The PDK used here is IHP SG13G2 with a modified .lib file: the timing, capacitance and power values were changed, while the .lef, .gds and wire RC files are unchanged. All results below are for the modified .lib, and differ from what the original PDK gives.

$ cat src/rtl/cms_pkg.sv
// Shared constants for the continuous monitoring system: opcode values,
// packet field layout and the decoder's classification record.
package cms_pkg;

   localparam logic [6:0] OPC_BRANCH = 7'b1100011;
   localparam logic [6:0] OPC_JAL    = 7'b1101111;
   localparam logic [6:0] OPC_JALR   = 7'b1100111;

   localparam int OPCODE_W   = 7;
   localparam int INSTR_W    = 32;
   localparam int PC_OFFSET  = 0;

   // Instruction word sits directly above the program counter in the packet.
   function automatic int instr_offset(input int xlen);
      return xlen;
   endfunction

endpackage

$ cat src/rtl/cms_instr_decoder.sv
// Combinational opcode classifier. With CMS_BRANCH_FILTER_EN defined only
// control-flow instructions are events; otherwise every valid commit is.
module cms_instr_decoder
   import cms_pkg::*;
(
   input  logic [OPCODE_W-1:0] opcode,
   input  logic                pc_valid,
   output logic                is_branch,
   output logic                is_jal,
   output logic                is_jalr,
   output logic                is_event
);

   always_comb begin
      is_branch = (opcode == OPC_BRANCH);
      is_jal    = (opcode == OPC_JAL);
      is_jalr   = (opcode == OPC_JALR);
`ifdef CMS_BRANCH_FILTER_EN
      is_event  = pc_valid & (is_branch | is_jal | is_jalr);
`else
      is_event  = pc_valid;
`endif
   end

endmodule

$ cat src/rtl/continuous_monitoring_system.sv
// Captures committed instructions as {instr, pc} beats on an AXI-Stream master
// with tlast grouping. Optional control-flow filter: CMS_BRANCH_FILTER_EN.
module continuous_monitoring_system
   import cms_pkg::*;
#(
   parameter int XLEN           = 64,
   parameter int AXI_DATA_WIDTH = XLEN + 32
) (
   input  logic                      clk,
   input  logic                      rst_n,
   input  logic [INSTR_W-1:0]        instr,
   input  logic [XLEN-1:0]           pc,
   input  logic                      pc_valid,
   output logic                      M_AXIS_tvalid,
   input  logic                      M_AXIS_tready,
   output logic [AXI_DATA_WIDTH-1:0] M_AXIS_tdata,
   output logic                      M_AXIS_tlast,
   input  logic [31:0]               tlast_interval
);

   localparam int INSTR_OFF = instr_offset(XLEN);

   logic                      is_branch;
   logic                      is_jal;
   logic                      is_jalr;
   logic                      is_event;
   logic                      unused_class;

   logic                      tvalid_q, tvalid_d;
   logic                      tlast_q, tlast_d;
   logic [AXI_DATA_WIDTH-1:0] tdata_q, tdata_d;
   logic [31:0]               beat_cnt_q, beat_cnt_d;

   logic                      xfer;
   logic                      load;
   logic [31:0]               cnt_after;
   logic                      last_for_load;
   logic [AXI_DATA_WIDTH-1:0] packet;

   cms_instr_decoder u_decoder (
      .opcode    (instr[OPCODE_W-1:0]),
      .pc_valid  (pc_valid),
      .is_branch (is_branch),
      .is_jal    (is_jal),
      .is_jalr   (is_jalr),
      .is_event  (is_event)
   );

   assign unused_class = is_branch ^ is_jal ^ is_jalr;

   always_comb begin
      packet = '0;
      packet[PC_OFFSET +: XLEN]       = pc;
      packet[INSTR_OFF +: INSTR_W]    = instr;

      xfer = tvalid_q & M_AXIS_tready;
      // A stalled beat blocks the register, so events during a stall are lost.
      load = is_event & (~tvalid_q | M_AXIS_tready);

      // Counter value as it will stand once any beat leaving this edge is counted.
      cnt_after = beat_cnt_q;
      if (xfer) begin
         cnt_after = tlast_q ? 32'd0 : beat_cnt_q + 32'd1;
      end

      // >= (not ==) so that lowering the interval mid-group still closes it.
      last_for_load = (tlast_interval <= 32'd1) || (cnt_after >= tlast_interval - 32'd1);
   end

   always_comb begin
      tvalid_d   = tvalid_q;
      tdata_d    = tdata_q;
      tlast_d    = tlast_q;
      beat_cnt_d = cnt_after;
      if (load) begin
         tvalid_d = 1'b1;
         tdata_d  = packet;
         tlast_d  = last_for_load;
      end else if (xfer) begin
         tvalid_d = 1'b0;
      end
   end

   always_ff @(posedge clk or negedge rst_n) begin
      if (!rst_n) begin
         tvalid_q   <= 1'b0;
         tdata_q    <= '0;
         tlast_q    <= 1'b0;
         beat_cnt_q <= 32'd0;
      end else begin
         tvalid_q   <= tvalid_d;
         tdata_q    <= tdata_d;
         tlast_q    <= tlast_d;
         beat_cnt_q <= beat_cnt_d;
      end
   end

   assign M_AXIS_tvalid = tvalid_q;
   assign M_AXIS_tdata  = tdata_q;
   assign M_AXIS_tlast  = tlast_q;

endmodule

$ cat config.mk
export PLATFORM = ihp-sg13g2
export DESIGN_NAME = continuous_monitoring_system
export DESIGN_NICKNAME = d
export VERILOG_FILES = /design/src/rtl/cms_pkg.sv /design/src/rtl/cms_instr_decoder.sv /design/src/rtl/continuous_monitoring_system.sv
export SDC_FILE = /design/constraint.sdc
export NUM_CORES = 1
export LEC_CHECK = 0
export BUFFER_PORTS_ARGS = -buffer_cell sg13g2_buf_4
export CAP_MARGIN = 30
export CORE_MARGIN = 20
export CORE_UTILIZATION = 25
export DETAILED_ROUTE_END_ITERATION = 10
export LIB_FILES = /design/modified/sg13g2_stdcell_typ_1p20V_25C.lib
export SLEW_MARGIN = 10
export SYNTH_ARGS = -nofsm -noshare
export SYNTH_HDL_FRONTEND = slang
export SYNTH_SLANG_ARGS = --single-unit
$ cat constraint.sdc
create_clock -name clk -period 2.58 [get_ports clk]
set_clock_uncertainty 0.2 [all_clocks]
set_input_delay 0.258 -clock clk [delete_from_list [all_inputs] [get_ports clk]]
set_output_delay 0.258 -clock clk [all_outputs]
set_load 0.01 [all_outputs]
$ cat ihp-sg13g2_excerpts/config.mk
# Excerpt of ihp-sg13g2/config.mk
# The design's config.mk overrides what is set with ?=.
export DONT_USE_CELLS += \
sg13g2_lgcp_1 \
sg13g2_sighold \
sg13g2_slgcp_1 \
sg13g2_dfrbp_2
export IO_PLACER_V ?= Metal2
export IO_PLACER_H ?= Metal3
export MIN_ROUTING_LAYER    ?= Metal2
export MAX_ROUTING_LAYER    ?= Metal5
$ cat ihp-sg13g2_excerpts/tech.lef
# Excerpt of ihp-sg13g2/lef/sg13g2_tech.lef
LAYER Metal1
  TYPE ROUTING ;
  DIRECTION HORIZONTAL ;
  PITCH 0.42 ;
  WIDTH 0.16 ;
END Metal1
LAYER Metal2
  TYPE ROUTING ;
  DIRECTION VERTICAL ;
  PITCH 0.48 ;
  WIDTH 0.20 ;
END Metal2
LAYER Metal3
  TYPE ROUTING ;
  DIRECTION HORIZONTAL ;
  PITCH 0.42 ;
  WIDTH 0.20 ;
END Metal3
LAYER Metal4
  TYPE ROUTING ;
  DIRECTION VERTICAL ;
  PITCH 0.48 ;
  WIDTH 0.20 ;
END Metal4
LAYER Metal5
  TYPE ROUTING ;
  DIRECTION HORIZONTAL ;
  PITCH 0.42 ;
  WIDTH 0.20 ;
END Metal5
# Excerpt of ihp-sg13g2/lef/sg13g2_stdcell.lef
SITE CoreSite
  CLASS CORE ;
  SIZE 0.48 BY 3.78 ;
END CoreSite
$ cat ihp-sg13g2_excerpts/setRC.tcl
# Excerpt of ihp-sg13g2/setRC.tcl
# kohm/um and pF/um, for estimates until the routed wires are extracted.
set_layer_rc -layer Metal2 -resistance 2.53519E-03 -capacitance 1.69121E-04
set_layer_rc -layer Metal3 -resistance 1.54329E-03 -capacitance 1.82832E-04
set_layer_rc -layer Metal4 -resistance 6.31424E-04 -capacitance 1.66454E-04
set_layer_rc -layer Metal5 -resistance 6.84051E-04 -capacitance 8.57431E-05
set_wire_rc -signal -resistance 2.07259E-03 -capacitance 1.73072E-04
set_wire_rc -clock -resistance 2.48603E-03 -capacitance 1.44812E-04
$ cat ihp-sg13g2_excerpts/modified/cells.lib
/* modified .lib (not the original values) */
/* Excerpt of the modified library that the flow read. It holds, for a selection of cell families,
   the type with the most total area after synthesis (run 1). Some cells of the worst setup path
   after synthesis (run 1) are included. Delay tables are given for some arcs of that path, cut to
   the rows and columns near its slews and loads. Of an arc's conditions, only those that set its
   delay on the path are kept. The other tables are samples, cut to their first index points.
   Everything else is left out. */
/* /design/modified/sg13g2_stdcell_typ_1p20V_25C.lib (modified) */
library (sg13g2_stdcell_typ_1p20V_25C) {
  delay_model : table_lookup;
  capacitive_load_unit (1,pf);
  leakage_power_unit : "1pW";
  time_unit : "1ns";
  voltage_unit : "1V";
  nom_voltage : 1.2;
  power_lut_template (POWER_7x7ds1) {
    variable_1 : input_transition_time;
    variable_2 : total_output_net_capacitance;
  }
  lu_table_template (TIMING_DELAY_7x7ds1) {
    variable_1 : input_net_transition;
    variable_2 : total_output_net_capacitance;
  }
  power_lut_template (passive_POWER_7x1ds1) {
    variable_1 : input_transition_time;
  }
  cell (sg13g2_a21oi_1) {
    area : 9.072;
    cell_leakage_power : 198.045;
    pin (Y) {
      direction : "output";
      function : "!((A1*A2)+B1)";
      max_capacitance : 0.3;
    }
    pin (A1) {
      direction : "input";
      capacitance : 0.00268239;
      rise_capacitance : 0.00265747;
      fall_capacitance : 0.00270731;
    }
    pin (A2) {
      direction : "input";
      capacitance : 0.00271405;
      rise_capacitance : 0.00275528;
      fall_capacitance : 0.00267281;
    }
    pin (B1) {
      direction : "input";
      capacitance : 0.00256168;
      rise_capacitance : 0.00262443;
      fall_capacitance : 0.00249893;
    }
  }
  cell (sg13g2_a221oi_1) {
    area : 14.5152;
    pin (Y) {
      direction : "output";
      function : "!((A1*A2)+(B1*B2)+C1)";
      max_capacitance : 0.3;
      timing () {
        related_pin : "A2";
        timing_sense : negative_unate;
        timing_type : combinational;
        when : "(A1 * !B1 * !B2 * !C1)";
        cell_fall (TIMING_DELAY_7x7ds1) {
          index_1 ("0.0186, 0.0966");
          index_2 ("0.001, 0.0234");
          values ( \
            "0.0563067, 0.158421", \
            "0.0901613, 0.196514" \
          );
        }
      }
    }
    pin (A1) {
      direction : "input";
      capacitance : 0.00264023;
      rise_capacitance : 0.00261771;
      fall_capacitance : 0.00266275;
    }
    pin (A2) {
      direction : "input";
      capacitance : 0.0026722;
      rise_capacitance : 0.00271518;
      fall_capacitance : 0.00262923;
    }
    pin (B1) {
      direction : "input";
      capacitance : 0.00260283;
      rise_capacitance : 0.00259543;
      fall_capacitance : 0.00261024;
    }
    pin (B2) {
      direction : "input";
      capacitance : 0.00268833;
      rise_capacitance : 0.00274587;
      fall_capacitance : 0.00263079;
    }
    pin (C1) {
      direction : "input";
      capacitance : 0.00254175;
      rise_capacitance : 0.0026107;
      fall_capacitance : 0.0024728;
    }
  }
  cell (sg13g2_and2_1) {
    area : 9.072;
    cell_leakage_power : 304.118;
    pin (X) {
      direction : "output";
      function : "(A*B)";
      max_capacitance : 0.3;
    }
    pin (A) {
      direction : "input";
      capacitance : 0.0019832;
      rise_capacitance : 0.00198461;
      fall_capacitance : 0.00198178;
    }
    pin (B) {
      direction : "input";
      capacitance : 0.00197817;
      rise_capacitance : 0.00201981;
      fall_capacitance : 0.00193654;
    }
  }
  cell (sg13g2_and4_1) {
    area : 14.5152;
    pin (X) {
      direction : "output";
      function : "(A*B*C*D)";
      max_capacitance : 0.3;
      timing () {
        related_pin : "A";
        timing_sense : positive_unate;
        timing_type : combinational;
        cell_rise (TIMING_DELAY_7x7ds1) {
          index_1 ("0.0186, 0.0966, 0.174");
          index_2 ("0.001, 0.0234, 0.039");
          values ( \
            "0.0830616, 0.143555, 0.176819", \
            "0.105018, 0.166011, 0.199217", \
            "0.12295, 0.184613, 0.21804" \
          );
        }
      }
    }
    pin (A) {
      direction : "input";
      capacitance : 0.00184842;
      rise_capacitance : 0.00183799;
      fall_capacitance : 0.00185885;
    }
    pin (B) {
      direction : "input";
      capacitance : 0.00194672;
      rise_capacitance : 0.0019736;
      fall_capacitance : 0.00191982;
    }
    pin (C) {
      direction : "input";
      capacitance : 0.00194313;
      rise_capacitance : 0.00197728;
      fall_capacitance : 0.00190898;
    }
    pin (D) {
      direction : "input";
      capacitance : 0.00194934;
      rise_capacitance : 0.00199085;
      fall_capacitance : 0.00190782;
    }
  }
  cell (sg13g2_buf_1) {
    area : 7.2576;
    cell_leakage_power : 196.364;
    pin (X) {
      direction : "output";
      function : "A";
      max_capacitance : 0.3;
      internal_power () {
        related_pin : "A";
        rise_power (POWER_7x7ds1) {
          index_1 ("0.0186, 0.0966");
          index_2 ("0.001, 0.0234, 0.039");
          values ( \
            "0.00725731, 0.00777801, 0.00776464", \
            "0.00691267, 0.00733947, 0.00743701" \
          );
        }
      }
    }
    pin (A) {
      direction : "input";
      capacitance : 0.00196915;
      rise_capacitance : 0.00199468;
      fall_capacitance : 0.00194362;
    }
  }
  cell (sg13g2_buf_8) {
    area : 23.5872;
    pin (X) {
      direction : "output";
      function : "A";
      max_capacitance : 2.4;
      timing () {
        related_pin : "A";
        timing_sense : positive_unate;
        timing_type : combinational;
        cell_rise (TIMING_DELAY_7x7ds1) {
          index_1 ("0.0186, 0.0966");
          index_2 ("0.001, 0.1872, 0.312");
          values ( \
            "0.0379919, 0.0875235, 0.117353", \
            "0.0637014, 0.114033, 0.143761" \
          );
        }
      }
    }
    pin (A) {
      direction : "input";
      capacitance : 0.00745223;
      rise_capacitance : 0.0075767;
      fall_capacitance : 0.00732777;
    }
  }
  cell (sg13g2_dfrbpq_1) {
    area : 48.9888;
    cell_leakage_power : 1087.4;
    pin (Q) {
      direction : "output";
      function : "IQ";
      max_capacitance : 0.3;
      timing () {
        related_pin : "CLK";
        timing_sense : non_unate;
        timing_type : rising_edge;
        cell_rise (TIMING_DELAY_7x7ds1) {
          index_1 ("0.0186, 0.0966, 0.174");
          index_2 ("0.001, 0.0234");
          values ( \
            "0.173506, 0.245927", \
            "0.21521, 0.288269", \
            "0.243703, 0.316628" \
          );
        }
      }
    }
    pin (CLK) {
      direction : "input";
      capacitance : 0.00265889;
      rise_capacitance : 0.00285058;
      fall_capacitance : 0.00243526;
      internal_power () {
        rise_power (passive_POWER_7x1ds1) {
          index_1 ("0.0186, 0.0966, 0.174");
          values ( \
            "0.0121515, 0.0117266, 0.0117556" \
          );
        }
      }
    }
    pin (D) {
      direction : "input";
      capacitance : 0.00136284;
      rise_capacitance : 0.00135315;
      fall_capacitance : 0.00137253;
    }
    pin (RESET_B) {
      direction : "input";
      capacitance : 0.00488319;
      rise_capacitance : 0.00489273;
      fall_capacitance : 0.00487524;
    }
    ff (IQ,IQN) {
      clear : "RESET_B'";
      clocked_on : "CLK";
      next_state : "D";
    }
  }
  cell (sg13g2_inv_1) {
    area : 5.4432;
    cell_leakage_power : 146.167;
    pin (Y) {
      direction : "output";
      function : "!(A)";
      max_capacitance : 0.3;
      timing () {
        related_pin : "A";
        timing_sense : negative_unate;
        timing_type : combinational;
        cell_rise (TIMING_DELAY_7x7ds1) {
          index_1 ("0.0186, 0.0966, 0.174");
          index_2 ("0.001, 0.0234, 0.039");
          values ( \
            "0.0143953, 0.0594278, 0.0896959", \
            "0.0278834, 0.0891653, 0.120639", \
            "0.0346215, 0.112721, 0.147866" \
          );
        }
      }
    }
    pin (A) {
      direction : "input";
      capacitance : 0.00286745;
      rise_capacitance : 0.0029192;
      fall_capacitance : 0.00281571;
    }
  }
  cell (sg13g2_mux2_1) {
    area : 18.144;
    cell_leakage_power : 342.411;
    pin (X) {
      direction : "output";
      function : "(!S*A0)+(S*A1)";
      max_capacitance : 0.3;
      internal_power () {
        related_pin : "S";
        rise_power (POWER_7x7ds1) {
          index_1 ("0.0186, 0.0966, 0.174");
          index_2 ("0.001, 0.0234, 0.039");
          values ( \
            "0.00907677, 0.00945737, 0.00948487", \
            "0.00898543, 0.00934673, 0.00940513", \
            "0.00895423, 0.00924473, 0.00930633" \
          );
        }
      }
    }
    pin (A0) {
      direction : "input";
      capacitance : 0.00211322;
      rise_capacitance : 0.00214549;
      fall_capacitance : 0.00208094;
    }
    pin (A1) {
      direction : "input";
      capacitance : 0.0021923;
      rise_capacitance : 0.00222444;
      fall_capacitance : 0.00216016;
    }
    pin (S) {
      direction : "input";
      capacitance : 0.00383824;
      rise_capacitance : 0.00387341;
      fall_capacitance : 0.00380306;
    }
  }
  cell (sg13g2_mux2_2) {
    area : 19.9584;
    pin (X) {
      direction : "output";
      function : "(!S*A0)+(S*A1)";
      max_capacitance : 0.6;
      timing () {
        related_pin : "S";
        timing_sense : negative_unate;
        timing_type : combinational;
        when : "(A0 * !A1)";
        cell_fall (TIMING_DELAY_7x7ds1) {
          index_1 ("0.0966, 0.174, 0.3294");
          index_2 ("0.001, 0.0468");
          values ( \
            "0.243579, 0.342925", \
            "0.270426, 0.369528", \
            "0.309035, 0.408081" \
          );
        }
      }
    }
    pin (A0) {
      direction : "input";
      capacitance : 0.00210678;
      rise_capacitance : 0.00213678;
      fall_capacitance : 0.00207678;
    }
    pin (A1) {
      direction : "input";
      capacitance : 0.00218521;
      rise_capacitance : 0.00221531;
      fall_capacitance : 0.0021551;
    }
    pin (S) {
      direction : "input";
      capacitance : 0.00383206;
      rise_capacitance : 0.00386734;
      fall_capacitance : 0.00379677;
    }
  }
  cell (sg13g2_nand3_1) {
    area : 9.072;
    cell_leakage_power : 147.342;
    pin (Y) {
      direction : "output";
      function : "!(A*B*C)";
      max_capacitance : 0.3;
    }
    pin (A) {
      direction : "input";
      capacitance : 0.00213103;
      rise_capacitance : 0.00215765;
      fall_capacitance : 0.00210441;
    }
    pin (B) {
      direction : "input";
      capacitance : 0.00222702;
      rise_capacitance : 0.00230503;
      fall_capacitance : 0.00214901;
    }
    pin (C) {
      direction : "input";
      capacitance : 0.00220459;
      rise_capacitance : 0.00229419;
      fall_capacitance : 0.00211499;
    }
  }
  cell (sg13g2_nand4_1) {
    area : 10.8864;
    pin (Y) {
      direction : "output";
      function : "!(A*B*C*D)";
      max_capacitance : 0.3;
      timing () {
        related_pin : "C";
        timing_sense : negative_unate;
        timing_type : combinational;
        cell_fall (TIMING_DELAY_7x7ds1) {
          index_1 ("0.0186, 0.0966, 0.174");
          index_2 ("0.001, 0.0234, 0.039");
          values ( \
            "0.0989871, 0.321393, 0.474526", \
            "0.13105, 0.358878, 0.512533", \
            "0.153454, 0.391462, 0.545985" \
          );
        }
      }
    }
    pin (A) {
      direction : "input";
      capacitance : 0.00212456;
      rise_capacitance : 0.00214783;
      fall_capacitance : 0.00210129;
    }
    pin (B) {
      direction : "input";
      capacitance : 0.00222765;
      rise_capacitance : 0.00229917;
      fall_capacitance : 0.00215613;
    }
    pin (C) {
      direction : "input";
      capacitance : 0.00224151;
      rise_capacitance : 0.00232243;
      fall_capacitance : 0.00216059;
    }
    pin (D) {
      direction : "input";
      capacitance : 0.00221951;
      rise_capacitance : 0.00230974;
      fall_capacitance : 0.00212929;
    }
  }
  cell (sg13g2_nor2_1) {
    area : 7.2576;
    cell_leakage_power : 175.798;
    pin (Y) {
      direction : "output";
      function : "!(A+B)";
      max_capacitance : 0.3;
    }
    pin (A) {
      direction : "input";
      capacitance : 0.0022197;
      rise_capacitance : 0.00219889;
      fall_capacitance : 0.0022405;
    }
    pin (B) {
      direction : "input";
      capacitance : 0.00213091;
      rise_capacitance : 0.00218472;
      fall_capacitance : 0.0020771;
    }
  }
  cell (sg13g2_nor4_2) {
    area : 21.7728;
    pin (Y) {
      direction : "output";
      function : "!(A+B+C+D)";
      max_capacitance : 0.6;
      timing () {
        related_pin : "B";
        timing_sense : negative_unate;
        timing_type : combinational;
        cell_rise (TIMING_DELAY_7x7ds1) {
          index_1 ("0.0186, 0.0966, 0.174");
          index_2 ("0.001, 0.0468");
          values ( \
            "0.105338, 0.377397", \
            "0.130454, 0.403829", \
            "0.146801, 0.424851" \
          );
        }
      }
    }
    pin (A) {
      direction : "input";
      capacitance : 0.00420398;
      rise_capacitance : 0.00415542;
      fall_capacitance : 0.00425254;
    }
    pin (B) {
      direction : "input";
      capacitance : 0.00417353;
      rise_capacitance : 0.00416086;
      fall_capacitance : 0.00418619;
    }
    pin (C) {
      direction : "input";
      capacitance : 0.0041406;
      rise_capacitance : 0.00416111;
      fall_capacitance : 0.0041201;
    }
    pin (D) {
      direction : "input";
      capacitance : 0.0040398;
      rise_capacitance : 0.00417464;
      fall_capacitance : 0.00390496;
    }
  }
  cell (sg13g2_o21ai_1) {
    area : 9.072;
    cell_leakage_power : 288.739;
    pin (Y) {
      direction : "output";
      function : "!((A1+A2)*B1)";
      max_capacitance : 0.3;
      timing () {
        related_pin : "A2";
        timing_sense : negative_unate;
        timing_type : combinational;
        cell_rise (TIMING_DELAY_7x7ds1) {
          index_1 ("0.0186, 0.0966");
          index_2 ("0.001, 0.0234, 0.039");
          values ( \
            "0.0473719, 0.175255, 0.262226", \
            "0.0711969, 0.204114, 0.29137" \
          );
        }
      }
    }
    pin (A1) {
      direction : "input";
      capacitance : 0.00236009;
      rise_capacitance : 0.00242493;
      fall_capacitance : 0.00229524;
    }
    pin (A2) {
      direction : "input";
      capacitance : 0.00233842;
      rise_capacitance : 0.00246928;
      fall_capacitance : 0.00220756;
    }
    pin (B1) {
      direction : "input";
      capacitance : 0.00224674;
      rise_capacitance : 0.00230973;
      fall_capacitance : 0.00218375;
    }
  }
  cell (sg13g2_or2_1) {
    area : 9.072;
    pin (X) {
      direction : "output";
      function : "(A+B)";
      max_capacitance : 0.3;
      timing () {
        related_pin : "A";
        timing_sense : positive_unate;
        timing_type : combinational;
        cell_fall (TIMING_DELAY_7x7ds1) {
          index_1 ("0.0186, 0.0966");
          index_2 ("0.001, 0.0234");
          values ( \
            "0.0825282, 0.140065", \
            "0.108658, 0.166927" \
          );
        }
      }
    }
    pin (A) {
      direction : "input";
      capacitance : 0.00227125;
      rise_capacitance : 0.00226256;
      fall_capacitance : 0.00227993;
    }
    pin (B) {
      direction : "input";
      capacitance : 0.00211335;
      rise_capacitance : 0.00216104;
      fall_capacitance : 0.00206565;
    }
  }
  cell (sg13g2_or4_1) {
    area : 14.5152;
    cell_leakage_power : 297.862;
    pin (X) {
      direction : "output";
      function : "(A+B+C+D)";
      max_capacitance : 0.3;
    }
    pin (A) {
      direction : "input";
      capacitance : 0.00238082;
      rise_capacitance : 0.00239294;
      fall_capacitance : 0.00236871;
    }
    pin (B) {
      direction : "input";
      capacitance : 0.00229738;
      rise_capacitance : 0.00232967;
      fall_capacitance : 0.0022651;
    }
    pin (C) {
      direction : "input";
      capacitance : 0.00226724;
      rise_capacitance : 0.00231414;
      fall_capacitance : 0.00222035;
    }
    pin (D) {
      direction : "input";
      capacitance : 0.00219171;
      rise_capacitance : 0.00228764;
      fall_capacitance : 0.00209577;
    }
  }
  cell (sg13g2_xnor2_1) {
    area : 14.5152;
    cell_leakage_power : 539.505;
    pin (Y) {
      direction : "output";
      function : "!(A^B)";
      max_capacitance : 0.3;
      timing () {
        related_pin : "A";
        timing_sense : non_unate;
        timing_type : combinational;
        cell_rise (TIMING_DELAY_7x7ds1) {
          index_1 ("0.0186, 0.0966");
          index_2 ("0.001, 0.0234, 0.039");
          values ( \
            "0.0407971, 0.139811, 0.20726", \
            "0.0614534, 0.163937, 0.231659" \
          );
        }
      }
    }
    pin (A) {
      direction : "input";
      capacitance : 0.00455365;
      rise_capacitance : 0.00458053;
      fall_capacitance : 0.00452677;
    }
    pin (B) {
      direction : "input";
      capacitance : 0.00412153;
      rise_capacitance : 0.00413878;
      fall_capacitance : 0.00410428;
    }
  }
}
(results with the modified .lib)
### Word-level counts from Yosys, hierarchy flattened

Index checks and enable logic that the tools add are counted.

* memories kept: 0
* output and inout port bits: 98
* RAM bits: 0
* bits of input ports: 132
* ROM bits: 0
* bits in latches: 0
* register bits after elaboration: 130

* div/mod/pow operators: 0
* multiplexer cells: 4
* reduce and logical (&&, ||, !) cells: 2
* multipliers: 0
* equality and inequality tests: 0
* magnitude comparators: 2
* bitwise logic cells: 4
* $add $sub $neg: 2
* shift-type cells: 0

Operators with widths (count)
* 32-bit two-way mux: 2
* 32-bit by 1-bit adder with 32-bit output (second input constant): 1
* 32-bit >= comparator: 1
* 32-bit by 1-bit less-or-equal comparator with 1-bit output (second input constant): 1
* 32-bit by 1-bit subtractor with 32-bit output (second input constant): 1
* 1-bit AND: 2
* 1-bit two-way mux: 2
* 2-bit nonzero test: 1
* 1-bit logical OR: 1
* 1-bit inverter: 1
* 1-bit bitwise OR: 1

### Logic depth before layout (Yosys ltp)

Gate-level depths: netlist (run 1).

* depth after elaboration: 5
* depth in mapped cells: 17
* depth with buffers taken out: 12

### By module

A second synthesis (run 1) with hierarchy kept.

* cell total of the unflattened synthesis: 865
* area total of the unflattened synthesis: 14407.7 µm²

Modules (own cells, without submodules)
* continuous_monitoring_system: times used 1, area each 14326.0 µm², cells an instance 857
* cms_instr_decoder: times used 1, area each 81.6 µm², cells an instance 8

### Worst setup path after synthesis (run 1)

OpenSTA, ideal clock, no wires.

* kind: input to register
* start point: input M_AXIS_tready
* end point: register tlast_q, in the netlist M_AXIS_tlast
* arrival: 1.692 ns
* setup time: 0.131 ns
* slack: 0.557 ns
* stages: 14
* path through: buf_8 nand4_1 buf_4 nor4_2 mux2_2 buf_8 a21o_1 nand3_1 a21o_1 and4_1 a221oi_1 o21ai_1 a22oi_1 or2_1

* cells in the longest elaborated chain, start to end: 4

Ends and longest elaborated chain
* from (decl): RTL line continuous_monitoring_system.sv:15 `input logic M_AXIS_tready,`
* 1-bit AND: RTL line continuous_monitoring_system.sv:56 `xfer = tvalid_q & M_AXIS_tready;`
* 32-bit two-way mux: RTL line continuous_monitoring_system.sv:62 `if (xfer) begin`
* via beat_cnt_d[14]: RTL line continuous_monitoring_system.sv:32 `logic [31:0] beat_cnt_q, beat_cnt_d;`
* 32-bit >= comparator: RTL line continuous_monitoring_system.sv:67 `last_for_load = (tlast_interval <= 32'd1) || (cnt_after >= tlast_interval - 32'd1);`
* 1-bit logical OR: RTL line continuous_monitoring_system.sv:67
* to (signal assigned): RTL line continuous_monitoring_system.sv:93 `tlast_q <= tlast_d;`
* to (decl): RTL line continuous_monitoring_system.sv:30 `logic tlast_q, tlast_d;`

The timed path passes the listed nets, and every way through them passes these cells.
A chain may end at the register's enable or synchronous reset.

### Final worst setup path (run 1)

* start point: register beat_cnt_q[3]
* end point: register tlast_q, in the netlist M_AXIS_tlast

* cells in the longest elaborated chain, start to end: 5

Ends and longest elaborated chain
* from (decl): RTL line continuous_monitoring_system.sv:32
* from (signal assigned): RTL line continuous_monitoring_system.sv:94 `beat_cnt_q <= beat_cnt_d;`
* 32-bit by 1-bit adder with 32-bit output: RTL line continuous_monitoring_system.sv:63 `cnt_after = tlast_q ? 32'd0 : beat_cnt_q + 32'd1;`
* 32-bit two-way mux: RTL line continuous_monitoring_system.sv:63
* 32-bit two-way mux *: RTL line continuous_monitoring_system.sv:62
* 32-bit >= comparator *: RTL line continuous_monitoring_system.sv:67
* 1-bit logical OR *: RTL line continuous_monitoring_system.sv:67

Mark *: on every way between the ends. The rest lies on a longest branch, timed or not.

### The excerpt's cells in the synthesized netlist (run 1)

Cells by type
* dfrbpq_1: count 130, total area 6368.5 µm²
* mux2_1: count 108, total area 1959.6 µm²
* buf_1: count 68, total area 493.5 µm²
* o21ai_1: count 51, total area 462.7 µm²
* nand3_1: count 40, total area 362.9 µm²
* nor2_1: count 50, total area 362.9 µm²
* nand4_1: count 32, total area 348.4 µm²
* xnor2_1: count 23, total area 333.8 µm²
* a21oi_1: count 35, total area 317.5 µm²
* a221oi_1: count 14, total area 203.2 µm²
* and2_1: count 22, total area 199.6 µm²
* inv_1: count 35, total area 190.5 µm²
* and4_1: count 13, total area 188.7 µm²
* or4_1: count 11, total area 159.7 µm²
* nor4_2: count 7, total area 152.4 µm²
* buf_8: count 6, total area 141.5 µm²
* or2_1: count 9, total area 81.6 µm²
* mux2_2: count 2, total area 39.9 µm²
* other types (16): count 222, total area 2365.3 µm²
* total: count 878, total area 14732.2 µm²

### Worst setup path after synthesis (run 1), arc by arc

OpenSTA, ideal clock, no wires.

* kind: input to register
* arrival at the input port: 0.2580 ns

Arc by arc
* buf_8: pins A to X, edges rise to rise, input transition 0.0000 ns, fanout 9, output load 0.0192 pF, cell delay 0.0367 ns, arrival at the output 0.2947 ns
* nand4_1: pins C to Y, edges rise to fall, input transition 0.0151 ns, fanout 1, output load 0.0031 pF, cell delay 0.1182 ns, arrival at the output 0.4129 ns
* buf_4: pins A to X, edges fall to fall, input transition 0.0945 ns, fanout 8, output load 0.0209 pF, cell delay 0.0768 ns, arrival at the output 0.4897 ns
* nor4_2: pins B to Y, edges fall to rise, input transition 0.0226 ns, fanout 7, output load 0.0181 pF, cell delay 0.2084 ns, arrival at the output 0.6980 ns
* mux2_2: pins S to X, edges rise to fall, input transition 0.2143 ns, fanout 1, output load 0.0073 pF, cell delay 0.2941 ns, arrival at the output 0.9922 ns
* buf_8: pins A to X, edges fall to fall, input transition 0.0544 ns, fanout 5, output load 0.0119 pF, cell delay 0.0571 ns, arrival at the output 1.0493 ns
* a21o_1: pins A1 to X, edges fall to fall, input transition 0.0146 ns, fanout 1, output load 0.0021 pF, cell delay 0.0955 ns, arrival at the output 1.1448 ns
* nand3_1: pins C to Y, edges fall to rise, input transition 0.0256 ns, fanout 1, output load 0.0025 pF, cell delay 0.0483 ns, arrival at the output 1.1930 ns
* a21o_1: pins A2 to X, edges rise to rise, input transition 0.0393 ns, fanout 2, output load 0.0046 pF, cell delay 0.1069 ns, arrival at the output 1.3000 ns
* and4_1: pins A to X, edges rise to rise, input transition 0.0361 ns, fanout 1, output load 0.0027 pF, cell delay 0.0926 ns, arrival at the output 1.3926 ns
* a221oi_1: pins A2 to Y, edges rise to fall, input transition 0.0277 ns, fanout 1, output load 0.0022 pF, cell delay 0.0658 ns, arrival at the output 1.4584 ns
* o21ai_1: pins A2 to Y, edges fall to rise, input transition 0.0656 ns, fanout 1, output load 0.0027 pF, cell delay 0.0719 ns, arrival at the output 1.5302 ns
* a22oi_1: pins A1 to Y, edges rise to fall, input transition 0.0572 ns, fanout 1, output load 0.0023 pF, cell delay 0.0672 ns, arrival at the output 1.5974 ns
* or2_1: pins A to X, edges fall to fall, input transition 0.0508 ns, fanout 1, output load 0.0014 pF, cell delay 0.0943 ns, arrival at the output 1.6917 ns

* arrival: 1.6917 ns
* data required time: 2.2489 ns
* slack: 0.5572 ns

(results with the modified .lib)
==> results_dict.tcl, run 1 <==
set metrics [dict create \
    grt_pass1_vias 7905 \
    avgSynthCellArea_um2 16.8 \
    die-area_um2 80000 \
    cp.arrival_ps 2310 \
    clock_latency_ps 220 \
    synthSimpleGateAreaFrac_pct 22.8 \
    cts.path.max_buffers 3 \
    num_tap_cells 0 \
    critPathRequiredTime_ps 2460 \
    cp-start-kind "flop" \
    setup_slack_ps 159 \
    fmax_ghz 0.413 \
    dp_slack_ps 121 \
    critPathCaptureType "flop" \
    routedWlPerCell_um 32.7 \
    slew-limit-headroom_pct 85.6 \
    die_x_um 283 \
    gr-total-overflow 0 \
    cts.sinks 130 \
    synth_compound_area_share_pct 9.81 \
    final_area_um2 19800 \
    coreArea_um2 57700 \
    tightestPinTransition_ps 360 \
    tritoncts "built" \
    drv_fanout 1 \
    final_cell_mix "buf_4, dfrbpq_1, buf_1, mux2_1, o21ai_1" \
    yosys-mux-area-fraction_pct 13.6 \
    ioPinCount 230 \
    ant_nets 0 \
    synth-seq-cells 130 \
    worstHoldPathType "in2reg" \
    initial_core_util_pct 25.5 \
    status "complete, but fails checks" \
    final-setup-viol-count 0 \
    firstDrtPassIters 5 \
    grt_pass1_wl_mm 57.5 \
    numPortBuffers 229 \
    synth.net_count 1010 \
    grtUsageTotal_pct 6.15 \
    total_leakage_power_nw 3810 \
    synth_cells 878 \
    wl_mm 39.0 \
    cts.reportedPaths.clkPinSlew_ps 20 \
    violations "max-fanout violations" \
    fin_crit_sh_pct 93.9 \
    syn_to_final_growth_pct 34.2 \
    place_area_um2 17900 \
    layout-drive-gt1-share_pct 24.8 \
    dr.first_iter.drc_count 281 \
    htree_levels 5 \
    power_density_nw_per_um2 376 \
    cts_inserted_buffers 49 \
    nets 1326 \
    tns_ps 0 \
    drv_slew 0 \
    synth_cell_types 34 \
    fp.dieH_um 283 \
    gp_congestion 0.596 \
    finalCriticalPeriod_ps 2420 \
    hold_ws_ps 31.3 \
    ys_seq_area_share_pct 43.2 \
    grt_max_degree 17 \
    drc_errors 0 \
    fill_cells 3616 \
    hold_viol 0 \
    vias_per_cell 6.44 \
    rows 63 \
    layout_commonest_cell "buf_4" \
    antenna_found_initial 0 \
    vias 7695 \
    synth_xor_area_share_pct 3.05 \
    synth.cell_area_um2 14700 \
    maxCapViolCount 0 \
    yosysWarnings 1 \
    cts_root_buf "buf_8" \
    diodes 0 \
    vdd_ir_drop_max_mv 12.5 \
    worstPathMaxFanout 8 \
    synth_comb_area_leader "simple AND/OR/NAND/NOR gates" \
    critical_path_class "reg2reg" \
    dp_hpwl_mm 30.8 \
]
[logic make-up after synthesis]
logic type	after synthesis
muxes	110
and+or+nand+nor	339
xor gates and xnor gates	31
DFF	130
AOI/OAI and AO/OA	139
buffers and inverters	129
[synth_stat cells]
cell	count	share of area, %
nor4_1	21	1.6
nand2b_1	16	0.99
buf_2	13	0.80
xor2_1	8	0.79
and4_1	13	1.3
nand2_1	45	2.2
o21ai_1	51	3.1
buf_1	68	3.3
or3_1	10	0.86
nor3_2	5	0.55
nor3_1	29	1.8
buf_4	5	0.49
nand2_2	3	0.22
inv_1	35	1.3
xnor2_1	23	2.3
nand3b_1	13	1.1
a21o_1	21	1.8
buf_8	6	0.96
a21oi_1	35	2.2
a22oi_1	18	1.3
a221oi_1	14	1.4
and3_1	5	0.43
or4_1	11	1.1
nor2_1	50	2.5
and2_1	22	1.4
nor4_2	7	1.0
mux2_1	108	13
nand4_1	32	2.4
nand3_1	40	2.5
buf_16	2	0.62
nor2b_1	8	0.49
dfrbpq_1	130	43
mux2_2	2	0.27
or2_1	9	0.55
[power breakdown]
part / internal, W / switching, W
combinational: 0.000606 / 0.000367
sequential: 0.00331 / 0.0000915
clock: 0.00232 / 0.000728
[what timing repair did]
item / in CTS / in global routing
endpoints found under the setup margin: 0 / 1
setup buffers: 0 / 4
hold endpoints to repair: 0 / 20
hold buffers: 0 / 19
gates resized for setup: 0 / 1
[sequential cells by signal, indices dropped and copies added (netlist names)]
signal	flops
M_AXIS_tlast	1
beat_cnt_q	32
M_AXIS_tvalid	1
M_AXIS_tdata	96
[metrics by stage]
stage / std cells / util, % / total power (W)
2_1_floorplan: 878 / - / 0.00378
4_1_cts: 1171 / 33.7 / 0.00744
6_report: 1194 / 34.3 / 0.00743
5_1_grt: 1194 / 34.3 / 0.00764
3_5_place_dp: 1120 / 31.0 / 0.00435
3_3_place_gp: 1120 / 31.0 / 0.00435
[final timing paths]
check	start	depth (start not counted)	end	slack, ps
min in group asynchronous	rst_n	2	M_AXIS_tdata[4]	270
setup / recovery	beat_cnt_q[3]	15	M_AXIS_tlast	160
hold reg to reg	beat_cnt_q[20]	2	beat_cnt_q[20]	160
hold / removal	pc_valid	2	M_AXIS_tvalid	30
setup reg to reg	beat_cnt_q[3]	15	M_AXIS_tlast	160
max in group asynchronous	rst_n	6	beat_cnt_q[4]	1310
[area by class of cell]
type                            instances  area, µm²  share of cell area (%)
Clock buffer                           49       1500                    7.61
Clock inverter                          2       10.9                  0.0551
Inverter                               35        191                   0.963
Multi-Input combinational cell        619       7260                    36.7
Sequential cell                       130       6370                    32.2
Timing Repair Buffer                  359       4440                    22.5
[routing by layer]
layer | vias to the layer above | wire length [µm] | share of wire [%] | GRT usage (%)
Metal5 | - | 0 | 0 | 0
Metal4 | 0 | 725 | 1.9 | 0.00537
Metal3 | 168 | 19200 | 49 | 11.0
Metal2 | 3661 | 19100 | 49 | 13.9
Metal1 | 3866 | - | - | -
[critical path, stage by stage (launching register included)]
cell	delay, ps
dfrbpq_1	250
nand4_1	130
buf_1	70
buf_1	90
nor3_2	210
buf_1	120
buf_1	100
mux2_1	250
a22oi_1	100
o21ai_1	60
a21oi_1	60
nand3_1	120
a221oi_1	260
o21ai_1	100
a22oi_1	80
or2_1	80
(Power assumes the default switching activity.)
==> inputs of run 2 (changes only) <==
==> constraint.sdc (replaced) <==
create_clock -name clk -period 2.58 [get_ports clk]
set_clock_uncertainty 0.2 [all_clocks]
set_input_delay 0.516 -clock clk [delete_from_list [all_inputs] [get_ports clk]]
set_output_delay 0.516 -clock clk [all_outputs]
set_load 0.01 [all_outputs]
(results with the modified .lib)
==> run 2 against run 1 <==
Net effect:
- the run still ends with max-fanout violations unresolved
- setup slack improved by 31 ps
- sequential share of layout area rose by 0.36 points
- cell count fell by 0.67%
- register-to-register slack better by 30 ps
- count of clock-buffer cells in the layout stayed put
- total power decreased by 0.34%
- critical path type unchanged
- largest cell class unchanged
==> results_dict.tcl, run 2 (synthesis gave the netlist of run 1 again) <==
set metrics [dict create \
    grtUsageTotal_pct 6.11 \
    initial_core_util_pct 25.5 \
    fp.dieH_um 283 \
    diodes 0 \
    die_x_um 283 \
    gp_congestion 0.599 \
    violations "max-fanout violations" \
    drc_errors 0 \
    max_stage_delay_ps 310 \
    routedWlPerCell_um 32.0 \
    endpoint "M_AXIS_tlast" \
    rr_worst_depth 13 \
    tritoncts "built" \
    cts.path.max_buffers 3 \
    worstPathMaxFanout 8 \
    finalCriticalPeriod_ps 2390 \
    hold_viol 0 \
    hold_ws_ps 147 \
    vias 7588 \
    dp_hpwl_mm 30.7 \
    final_cell_mix "buf_4, dfrbpq_1, buf_1, mux2_1, o21ai_1" \
    cts_inserted_buffers 49 \
    cts.reportedPaths.clkPinSlew_ps 20 \
    status "complete, but fails checks" \
    wl_mm 37.9 \
    place_area_um2 18000 \
    htree_levels 5 \
    rr_endpoint "M_AXIS_tlast" \
    power_density_nw_per_um2 379 \
    fin_crit_sh_pct 92.6 \
    crit_buf_inv 2 \
    largest_reg_flops 96 \
    ant_nets 0 \
    critical_path_class "reg2reg" \
    ioPinCount 230 \
    die-area_um2 80000 \
    coreArea_um2 57700 \
    crit_cells 13 \
    fmax_ghz 0.418 \
    cts_root_buf "buf_8" \
    total_leakage_power_nw 3800 \
    crit_start "beat_cnt_q[3]" \
    tns_ps 0 \
    layout_commonest_cell "buf_4" \
    slew-limit-headroom_pct 86.1 \
    grt_pass1_vias 7780 \
    power_w 0.00740 \
    tightestPinTransition_ps 348 \
    antenna_found_initial 0 \
    final_area_um2 19600 \
    fill_cells 3674 \
    firstDrtPassIters 4 \
    vdd_ir_drop_max_mv 3.06 \
    numPortBuffers 229 \
    critPathRequiredTime_ps 2470 \
    dr.first_iter.drc_count 311 \
    rows 63 \
    rsz0062_at_grt "no" \
    cts.sinks 130 \
    cp-start-kind "flop" \
    drv_slew 0 \
    grt_pass1_wl_mm 56.9 \
    critPathCaptureType "flop" \
    num_tap_cells 0 \
    syn_to_final_growth_pct 32.7 \
    layout.area.seq_um2 6370 \
    crit_chain "nand4_1 -> buf_1 -> buf_1 -> or3_1 -> nor3_1 -> mux2_1 -> a22oi_1 -> o21ai_1 -> or4_1 -> a221oi_1 -> o21ai_1 -> a22oi_1 -> or2_1" \
    timing.rr.start "beat_cnt_q[3]" \
    cp.arrival_ps 2280 \
    layout-drive-gt1-share_pct 25.5 \
    cp_slowest_cell "mux2_1" \
    final-setup-viol-count 0 \
    maxCapViolCount 0 \
    ff2ff_setup_slack_ps 190 \
    place_inst 1132 \
    worstHoldPathType "reg2reg" \
    nets 1318 \
    drv_fanout 1 \
    multi_input_area_um2 7260 \
    stdcell_count 1186 \
    vias_per_cell 6.40 \
    hold_buffers 0 \
    gr-total-overflow 0 \
    grt_max_degree 17 \
    clock_latency_ps 220 \
    crit_family "simple AND/OR/NAND/NOR gates" \
]
[run 2: cell types whose count changed in the layout (fill, tap and decap cells not counted)]
cell / delta
dlygate4sd3_1: -19
buf_2: +6
buf_1: +5
[run 2: per-layer routing]
layer | GRT usage (%) | up-vias | wire [µm]
Metal5 | 0 | - | 0
Metal4 | 0 | 0 | 574
Metal3 | 10.9 | 139 | 19100
Metal2 | 13.8 | 3593 | 18200
Metal1 | - | 3856 | -
[run 2: cell type report]
cell class                      count  area share (%)
Multi-Input combinational cell    619            37.1
Sequential cell                   130            32.6
Timing Repair Buffer              351            21.6
Clock buffer                       49            7.69
Inverter                           35           0.974
Clock inverter                      2          0.0557
[run 2: how the worst min path moves through the flow]
stage	start	to	slack, ps	cells after the start
5_1_grt	M_AXIS_tdata[69]	M_AXIS_tdata[69]	180	1
3_3_place_gp	beat_cnt_q[17]	beat_cnt_q[17]	130	2
6_report	beat_cnt_q[17]	beat_cnt_q[17]	150	2
4_1_cts	beat_cnt_q[17]	beat_cnt_q[17]	140	2
2_1_floorplan	beat_cnt_q[20]	beat_cnt_q[20]	110	2
3_5_place_dp	beat_cnt_q[17]	beat_cnt_q[17]	130	2
[run 2: repair_timing]
item                       CTS  global route
gates resized for setup      0             1
setup buffers                0             3
setup endpoints to repair    0             1
[run 2: where the power goes]
group	switching [W]	internal, W	total [W]
combinational	0.000360	0.000589	0.000949
sequential	0.0000915	0.00331	0.00340
clock	0.000727	0.00232	0.00306
[run 2: stage by stage]
step	util (%)	setup WS (ps)
after global placement	31.2	52.5
after floorplan	-	299
final	33.9	190
after global routing	33.9	21.4
after detailed placement	31.2	-17.9
after CTS	33.8	99.6
[run 2: worst reg2reg max path, delay by kind of cell (launching register included)]
| kind | cells | stage delay [ps] |
|---|---|---|
| AOI/OAI and AO/OA | 5 | 550 |
| muxes | 1 | 310 |
| buffers and inverters | 2 | 170 |
| DFF | 1 | 270 |
| and+or+nand+nor | 5 | 770 |
==> inputs of run 3 (changes only) <==
==> constraint.sdc (replaced) <==
create_clock -name clk -period 2.75 [get_ports clk]
set_clock_uncertainty 0.2 [all_clocks]
set_input_delay 0.55 -clock clk [delete_from_list [all_inputs] [get_ports clk]]
set_output_delay 0.55 -clock clk [all_outputs]
set_load 0.01 [all_outputs]
(results with the modified .lib)
==> run 3 against run 2 <==
Net effect:
- global-route usage barely moved
- combinational power fell by 6.5%
- cell count down 1.3%
- worst hold slack improved by 17 ps
- routed wire length is 1.3% higher
- final area fell by 0.58%
- sequential power down 6.2%
- first-iteration DRC count is 12% higher
- highest routed layer is now Metal5
- clock power is 6% lower
- register-to-register slack better by 20 ps
- critical path depth fell by 1
- the flow still finishes with violations (max-fanout violations)
- total power fell by 6.1%
==> results_dict.tcl, run 3 (synthesis gave the netlist of run 1 again) <==
set metrics [dict create \
    largest_reg_flops 96 \
    switching_share_pct 16.1 \
    fin_crit_sh_pct 92.2 \
    gr-total-overflow 0 \
    grtUsageTotal_pct 6.16 \
    cts.reportedPaths.clkPinSlew_ps 20 \
    power_density_nw_per_um2 358 \
    fin_util_pct 33.7 \
    num_tap_cells 0 \
    ioPinCount 230 \
    final-setup-viol-count 0 \
    grt_pass1_vias 7719 \
    numPortBuffers 229 \
    tns_ps 0 \
    layout_commonest_cell "buf_4" \
    status "complete, but fails checks" \
    vias_per_cell 6.46 \
    cts_root_buf "buf_8" \
    nets 1303 \
    hold_viol 0 \
    total_leakage_power_nw 3810 \
    hold_depth 1 \
    gp_congestion 0.601 \
    setup_slack_ps 214 \
    fmax_ghz 0.394 \
    power.internal_w 0.00583 \
    rows 63 \
    drc_errors 0 \
    grt_pass1_wl_mm 57.1 \
    fp.dieH_um 283 \
    rsz0062_at_grt "no" \
    vias 7559 \
    p_sw_w 0.00112 \
    wl_metal3_mm 19.2 \
    slew-limit-headroom_pct 87.2 \
    fill_cells 3690 \
    cts.sinks 130 \
    antenna_found_initial 0 \
    place_inst 1120 \
    tritoncts "built" \
    syn_to_final_growth_pct 31.9 \
    firstDrtPassIters 4 \
    ant_nets 0 \
    worstHoldPathType "reg2reg" \
    critPathRequiredTime_ps 2640 \
    die_x_um 283 \
    rr_worst_depth 12 \
    cts.path.max_buffers 3 \
    diodes 0 \
    ff2ff_setup_slack_ps 210 \
    drv_fanout 1 \
    timing.rr.start "beat_cnt_q[4]" \
    pwr-share-clk_pct 41.4 \
    routedWlPerCell_um 32.8 \
    seq_power_share_pct 45.9 \
    hold_buffers 0 \
    wl_mm 38.4 \
    finalCriticalPeriod_ps 2540 \
    grt_max_degree 17 \
    layout-drive-gt1-share_pct 25.5 \
    violations "max-fanout violations" \
    final_cell_mix "buf_4, dfrbpq_1, mux2_1, buf_1, o21ai_1" \
    cts_setup_buffers 0 \
    worstPathMaxFanout 8 \
    clock_latency_ps 220 \
    combPwrFrac_pct 12.8 \
    cts_inserted_buffers 49 \
    htree_levels 5 \
    critPathCaptureType "flop" \
    metal4WireLength_um 829 \
    stdcell_count 1171 \
    dr.first_iter.drc_count 348 \
    dp_hpwl_mm 31.0 \
    hold_ws_ps 164 \
    maxCapViolCount 0 \
    cp-start-kind "flop" \
    multi_input_area_um2 7260 \
    coreArea_um2 57700 \
    layout.area.seq_um2 6370 \
    drv_slew 0 \
    wl_metal2_mm 18.4 \
    vdd_ir_drop_max_mv 3.86 \
    dp_slack_ps 45.3 \
    tightestPinTransition_ps 321 \
    critical_path_class "reg2reg" \
    cts_resized 0 \
    min_to "M_AXIS_tdata[43]" \
    die-area_um2 80000 \
    rr_endpoint "M_AXIS_tlast" \
    min_from "M_AXIS_tdata[43]" \
    cp.arrival_ps 2420 \
    initial_core_util_pct 25.5 \
]
-- run 3: cell types whose count changed in the layout (fill, tap and decap cells not counted) --
cell / change
buf_2: -2
buf_1: -13
mux2_2: -1
mux2_1: +1
-- run 3: final cells by class --
cell class	instances	share of cell area [%]
sequential	130	32.8
clock inverter	2	0.0560
multi-input combinational	619	37.3
inverter	35	0.980
timing repair buffer	336	21.1
clock buffer	49	7.74
-- run 3: worst max-delay path by stage --
stage                      startpoint  slack [ps]            to  cells after the start
floorplan               M_AXIS_tready         440  M_AXIS_tlast                     14
global placement    tlast_interval[0]          30  M_AXIS_tlast                     14
detailed placement  tlast_interval[0]          50  M_AXIS_tlast                     14
CTS                     beat_cnt_q[4]         210  M_AXIS_tlast                     12
global route            beat_cnt_q[4]          50  M_AXIS_tlast                     11
finish                  beat_cnt_q[4]         210  M_AXIS_tlast                     12
-- run 3: stage by stage --
| stage | total power [W] | cell area (µm²) |
|---|---|---|
| final | 0.00695 | 19400 |
| after global routing | 0.00716 | 19400 |
| after CTS | 0.00698 | 19400 |
| after detailed placement | 0.00408 | 17900 |
| after global placement | 0.00407 | 17900 |
| after floorplan | 0.00355 | 14700 |
-- run 3: worst max-delay path: stages, from the launching register on --
cell and delay, ps:
dfrbpq_1 270, nand4_1 350, buf_1 130, nor4_1 210, mux2_1 340, nor2b_1 110
a21o_1 110, a21oi_1 130, a21o_1 150, a221oi_1 110, o21ai_1 110, a22oi_1 90
or2_1 100
-- run 3: power groups by stage --
stage               Combinational, W  Clock (W)  Sequential (W)
CTS                         0.000892    0.00290         0.00319
global placement            0.000883          0         0.00319
finish                      0.000887    0.00288         0.00319
global route                0.000947    0.00301         0.00321
floorplan                   0.000336          0         0.00321
detailed placement          0.000882          0         0.00320
-- run 3: metal layers --
| layer | GRT usage [%] | up-vias | part of all wire, % |
|---|---|---|---|
| Metal1 | - | 3823 | - |
| Metal2 | 14.1 | 3564 | 48 |
| Metal3 | 10.9 | 170 | 50 |
| Metal4 | 0 | 2 | 2.2 |
| Metal5 | 0 | - | 0.0052 |
